==> src/rtl/aes256_key_unexpand.sv <==
// Inverse AES-256 key schedule: walks round keys 14 down to 0 from w52..w59.
// Optional AES256_KEYUNEXP_ZEROIZE_EN clears key material when done pulses.
module aes256_key_unexpand (
  input  logic         clk,
  input  logic         rst,
  input  logic         start,
  input  logic [255:0] key_in,
  output logic         busy,
  output logic         key_valid,
  input  logic         key_ready,
  output logic [127:0] out_key,
  output logic [3:0]   round_idx,
  output logic         done
);

  typedef enum logic [1:0] {
    IDLE,
    EMIT_HI,
    EMIT_LO,
    DONE
  } state_t;

  state_t         state;
  logic [255:0]   window;
  logic           accept;

  logic [31:0]    w3;
  logic [31:0]    w4;
  logic [31:0]    w5;
  logic [31:0]    w6;
  logic [31:0]    w7;
  logic           odd_k;
  logic [31:0]    sel;
  logic [31:0]    sub;
  logic [7:0]     rcon;
  logic [31:0]    f;
  logic [127:0]   new4;

  function automatic logic [7:0] gf_mul(
    input logic [7:0] a,
    input logic [7:0] b
  );
    logic [7:0] p;
    logic [7:0] x;
    p = 8'h00;
    x = a;
    for (int i = 0; i < 8; i++) begin
      if (b[i]) p = p ^ x;
      x = {x[6:0], 1'b0} ^ (x[7] ? 8'h1b : 8'h00);
    end
    return p;
  endfunction

  // a^254 is the multiplicative inverse in GF(2^8); 0 maps to 0
  function automatic logic [7:0] gf_inv(input logic [7:0] a);
    logic [7:0] sq;
    logic [7:0] r;
    sq = a;
    r  = 8'h01;
    for (int i = 1; i < 8; i++) begin
      sq = gf_mul(sq, sq);
      r  = gf_mul(r, sq);
    end
    return r;
  endfunction

  function automatic logic [7:0] sbox(input logic [7:0] a);
    logic [7:0] b;
    b = gf_inv(a);
    return b
         ^ {b[6:0], b[7]}
         ^ {b[5:0], b[7:6]}
         ^ {b[4:0], b[7:5]}
         ^ {b[3:0], b[7:4]}
         ^ 8'h63;
  endfunction

  function automatic logic [31:0] sub_word(input logic [31:0] x);
    return {sbox(x[31:24]), sbox(x[23:16]),
            sbox(x[15:8]),  sbox(x[7:0])};
  endfunction

  assign accept = key_valid & key_ready;

  // window = {w[4k] .. w[4k+7]}, w[4k] in the top word
  assign w3 = window[159:128];
  assign w4 = window[127:96];
  assign w5 = window[95:64];
  assign w6 = window[63:32];
  assign w7 = window[31:0];

  // in EMIT_LO round_idx is k; odd k means j=4k+4 is a multiple of 8
  assign odd_k = round_idx[0];
  assign sel   = odd_k ? {w3[23:0], w3[31:24]} : w3;
  assign sub   = sub_word(sel);
  assign rcon  = 8'h01 << round_idx[3:1];
  assign f     = sub ^ (odd_k ? {rcon, 24'h000000} : 32'h0);

  // all four words come from the old window, no chaining inside a step
  assign new4 = {w4 ^ f, w5 ^ w4, w6 ^ w5, w7 ^ w6};

  // control FSM with registered outputs and the key window
  always_ff @(posedge clk) begin
    if (rst) begin
      state     <= IDLE;
      window    <= '0;
      out_key   <= '0;
      round_idx <= '0;
      busy      <= 1'b0;
      key_valid <= 1'b0;
      done      <= 1'b0;
    end else begin
      unique case (state)
        IDLE: begin
          done <= 1'b0;
          if (start) begin
            window    <= key_in;
            out_key   <= key_in[127:0];
            round_idx <= 4'd14;
            key_valid <= 1'b1;
            busy      <= 1'b1;
            state     <= EMIT_HI;
          end
        end
        EMIT_HI: begin
          if (accept) begin
            out_key   <= window[255:128];
            round_idx <= round_idx - 4'd1;
            state     <= EMIT_LO;
          end
        end
        EMIT_LO: begin
          if (accept) begin
            if (round_idx == 4'd0) begin
              key_valid <= 1'b0;
              busy      <= 1'b0;
              done      <= 1'b1;
`ifdef AES256_KEYUNEXP_ZEROIZE_EN
              window    <= '0;
              out_key   <= '0;
`endif
              state     <= DONE;
            end else begin
              window    <= {new4, window[255:128]};
              out_key   <= new4;
              round_idx <= round_idx - 4'd1;
            end
          end
        end
        DONE: begin
          done  <= 1'b0;
          state <= IDLE;
        end
      endcase
    end
  end

endmodule

==> config.mk <==
export PLATFORM = asap7
export DESIGN_NAME = aes256_key_unexpand
export DESIGN_NICKNAME = d
export VERILOG_FILES = /design/src/rtl/aes256_key_unexpand.sv
export SDC_FILE = /design/constraint.sdc
export NUM_CORES = 2
export LEC_CHECK = 0
export ABC_AREA = 1
export BUFFER_PORTS_ARGS = -buffer_cell BUFx4_ASAP7_75t_R
export CORE_ASPECT_RATIO = 1.1
export CORE_UTILIZATION = 65
export CORNER = BC
export DETAILED_ROUTE_END_ITERATION = 12
export GPL_TIMING_DRIVEN = 0
export HOLD_SLACK_MARGIN = 12.0
export PLACE_DENSITY = 0.85
export RECOVER_POWER = 100
export SETUP_SLACK_MARGIN = 5.0
export SYNTH_ARGS = -nofsm -noshare
export SYNTH_HDL_FRONTEND = slang
export SYNTH_SLANG_ARGS = --single-unit
==> constraint.sdc <==
# times in ps, capacitances in fF
create_clock -name clk -period 3880 [get_ports clk]
set_input_delay 776 -clock clk [delete_from_list [all_inputs] [get_ports clk]]
set_output_delay 776 -clock clk [all_outputs]
set_load 2 [all_outputs]
==> impl_metrics.csv <==
group,metric,value,unit
detailed_routing,vias,129488,
timing,worstMarginPinSlew,116,ps
outcome,outcome,"finished, final reports clean",
detailed_routing,drt_iter0_drc,1880,
critical_path,critPathMaxStageDelay,47,ps
synthesis,synthesis.area,0.00167,mm^2
finish,final_nets,15490,
timing,fmax,534,MHz
critical_path,crit_slowest_cell,"XOR2x2",
die,dieWidth,50.3,um
timing,setup_tns,0,ps
critical_path,worst_setup_path_start_kind,"register",
timing,drv_slew,0,
die,dieHeight,55.2,um
timing,rsz0062_at_grt,"no",
die,core,0.00255,mm^2
detailed_routing,ant_nets,0,
clocking,htree_levels,1,
clocking,tritoncts,"done",
clocking,clkSinkCount,392,
synthesis,yosys.area.top_type_share,16.8,%
place,dpl.hpwl,38400,um
critical_path,worstPathArrival,1929,ps
detailed_routing,wl_per_cell,2.82,um
synthesis,ys_ff_latch,392,
detailed_routing,wl,44300,um
finish,drive_gt1_share,27.7,%
die,initial_utilization,65.4,%
global_routing,grt_max_degree,26,
clocking,cts_made_buffers,21,
min_path,hold_start,"window[248]",
global_routing,grt_pass1_vias,115710,
global_routing,track_usage,18.6,%
place,port_buffers,394,
die,die_area,0.00278,mm^2
detailed_routing,drt_first_pass_iters,8,
timing,finalCriticalPeriod,1873,ps
clocking,root_buffer,"BUFx16f",
clocking,cts-resized-gates,0,
clocking,clock_path_buffers,3,
synthesis,synth_nets,15073,
global_routing,gr-total-overflow,0,
critical_path,worst-setup-path-type,"register to register",
critical_path,path_common_cell,"NAND2x1",
clocking,clk_pin_slew_worst_paths,19,ps
synthesis,yosysWarnings,1,
global_routing,grt_pass1_wl,65400,um
clocking,clkLatencyLatePin,73,ps
place,place_congestion,0.676,
timing,min_period_over_period,48.3,%
flow_run,maxCapViolCount,0,
synthesis,yosys.cell_types.count,43,
critical_path,crit_start,"round_idx[0]",
timing,fin_skew,10.6,ps
min_path,min_path_type,"register to register",
die,ioPinCount,395,
synthesis,synth.area.top_cells,"XOR2x2 17%, AOI21x1 14%, NAND2x1 13%",
die,num_rows,196,
timing,max_slew_margin,63.7,%
synthesis,ys_seq_area_share,6.85,%
critical_path,rr_startpoint,"round_idx[0]",
finish,diodes,0,
critical_path,worst_ep_required_time,3936,ps
finish,syn_to_final_growth,3.75,%
detailed_routing,drc_errors,0,
timing,hold_viol_final,0,
detailed_routing,via_per_inst,8.23,
critical_path,cp-end-kind,"register",
synthesis,netlist.top_cell.by_area,"XOR2x2",
synthesis,synthCells,14813,
clocking,postCtsSetupBuffers,0,
timing,final-setup-viol-count,0,
critical_path,cp_max_fo,10,
synthesis,syn_avg_cell_area,0.113,um^2
clocking,hold_buffers,0,
-- cell usage in the layout, fill, tap and decap left out, types with 96 or more instances in the layout --
cell type / count
AND2x2: 190
AND3x1: 117
AO21x1: 423
AO221x1: 96
AOI21x1: 1959
BUFx2: 330
BUFx4: 394
DFFHQNx1: 392
INVx1: 1182
NAND2x1: 2582
NAND2x2: 174
NAND3x1: 422
NOR2x1: 1990
NOR3x1: 141
OA21x2: 585
OAI21x1: 1640
XNOR2x2: 475
XOR2x2: 1744
-- cell type report --
cell class	instances	area, um^2
Multi-Input combinational cell	12719	1460
Fill cell	14134	822
Sequential cell	392	114
Inverter	1265	56.7
Timing Repair Buffer	394	40.2
Buffer	437	37.8
Tap cell	491	14.3
Clock buffer	32	10.6
Clock inverter	5	0.802
-- registers in the layout, summed over array words and instances (netlist names) --
signal     cells
window       256
state          2
out_key      128
done           1
key_valid      1
round_idx      4
-- worst paths after layout --
check	to	slack (ps)	cells past startpoint
setup / recovery	window[238]	2007	65
hold / removal	out_key[120]	44	3
setup reg to reg	window[238]	2007	65
hold reg to reg	out_key[120]	44	3
-- worst max-delay path, delay by kind of cell, from the launching register on --
kind,cells,cell delay (ps)
simple gates,27,668
compound gates,17,383
flops,1,46
buf+inv,7,224
xor+xnor,14,483
-- synthesized netlist by cell type (all sizes together) --
library cell,number
OA21,585
AOI22,2
AOI221,32
NAND3,427
INV,1265
BUF,437
AO21,423
XNOR2,485
NOR2,2065
OR3,1
XOR2,1769
NAND2,2756
AO221,96
AO22,2
AO32,2
DFFHQN,392
OR2,12
AND2,190
AOI21,1959
OA211,4
NOR3,141
OR4,1
OR5,1
AND3,117
OAI21,1640
AND4,6
OAI22,3
-- logic make-up after synthesis --
| family | synth area share [%] |
|---|---|
| compound gates | 32.3 |
| xor+xnor | 21.7 |
| buf+inv | 5.73 |
| flops | 6.85 |
| simple gates | 33.5 |
-- stage by stage --
stage | instance area, um^2 | hold WS (ps) | worst slack [ps] | cells | util, %
after floorplan | 1670 | 44.0 | 2428 | 14813 | -
after global placement | 1720 | 45.3 | 2267 | 15698 | 67.5
after detailed placement | 1720 | 45.2 | 2265 | 15698 | 67.5
after CTS | 1740 | 44.5 | 2258 | 15735 | 67.9
after global routing | 1730 | 45.3 | 1952 | 15735 | 67.8
final | 1730 | 44.3 | 2007 | 15735 | 67.8
-- metal layers --
layer | global-route usage (%) | vias up | wire [um]
M1 | - | 49244 | -
M2 | 37.7 | 70697 | 13300
M3 | 40.4 | 8446 | 22500
M4 | 7.49 | 1029 | 6690
M5 | 4.16 | 59 | 1720
M6 | 0.191 | 13 | 95
M7 | 0.0199 | - | 37
Power is not shown: default switching activity piles up to over one toggle a cycle in this logic, so the estimate is an artifact.
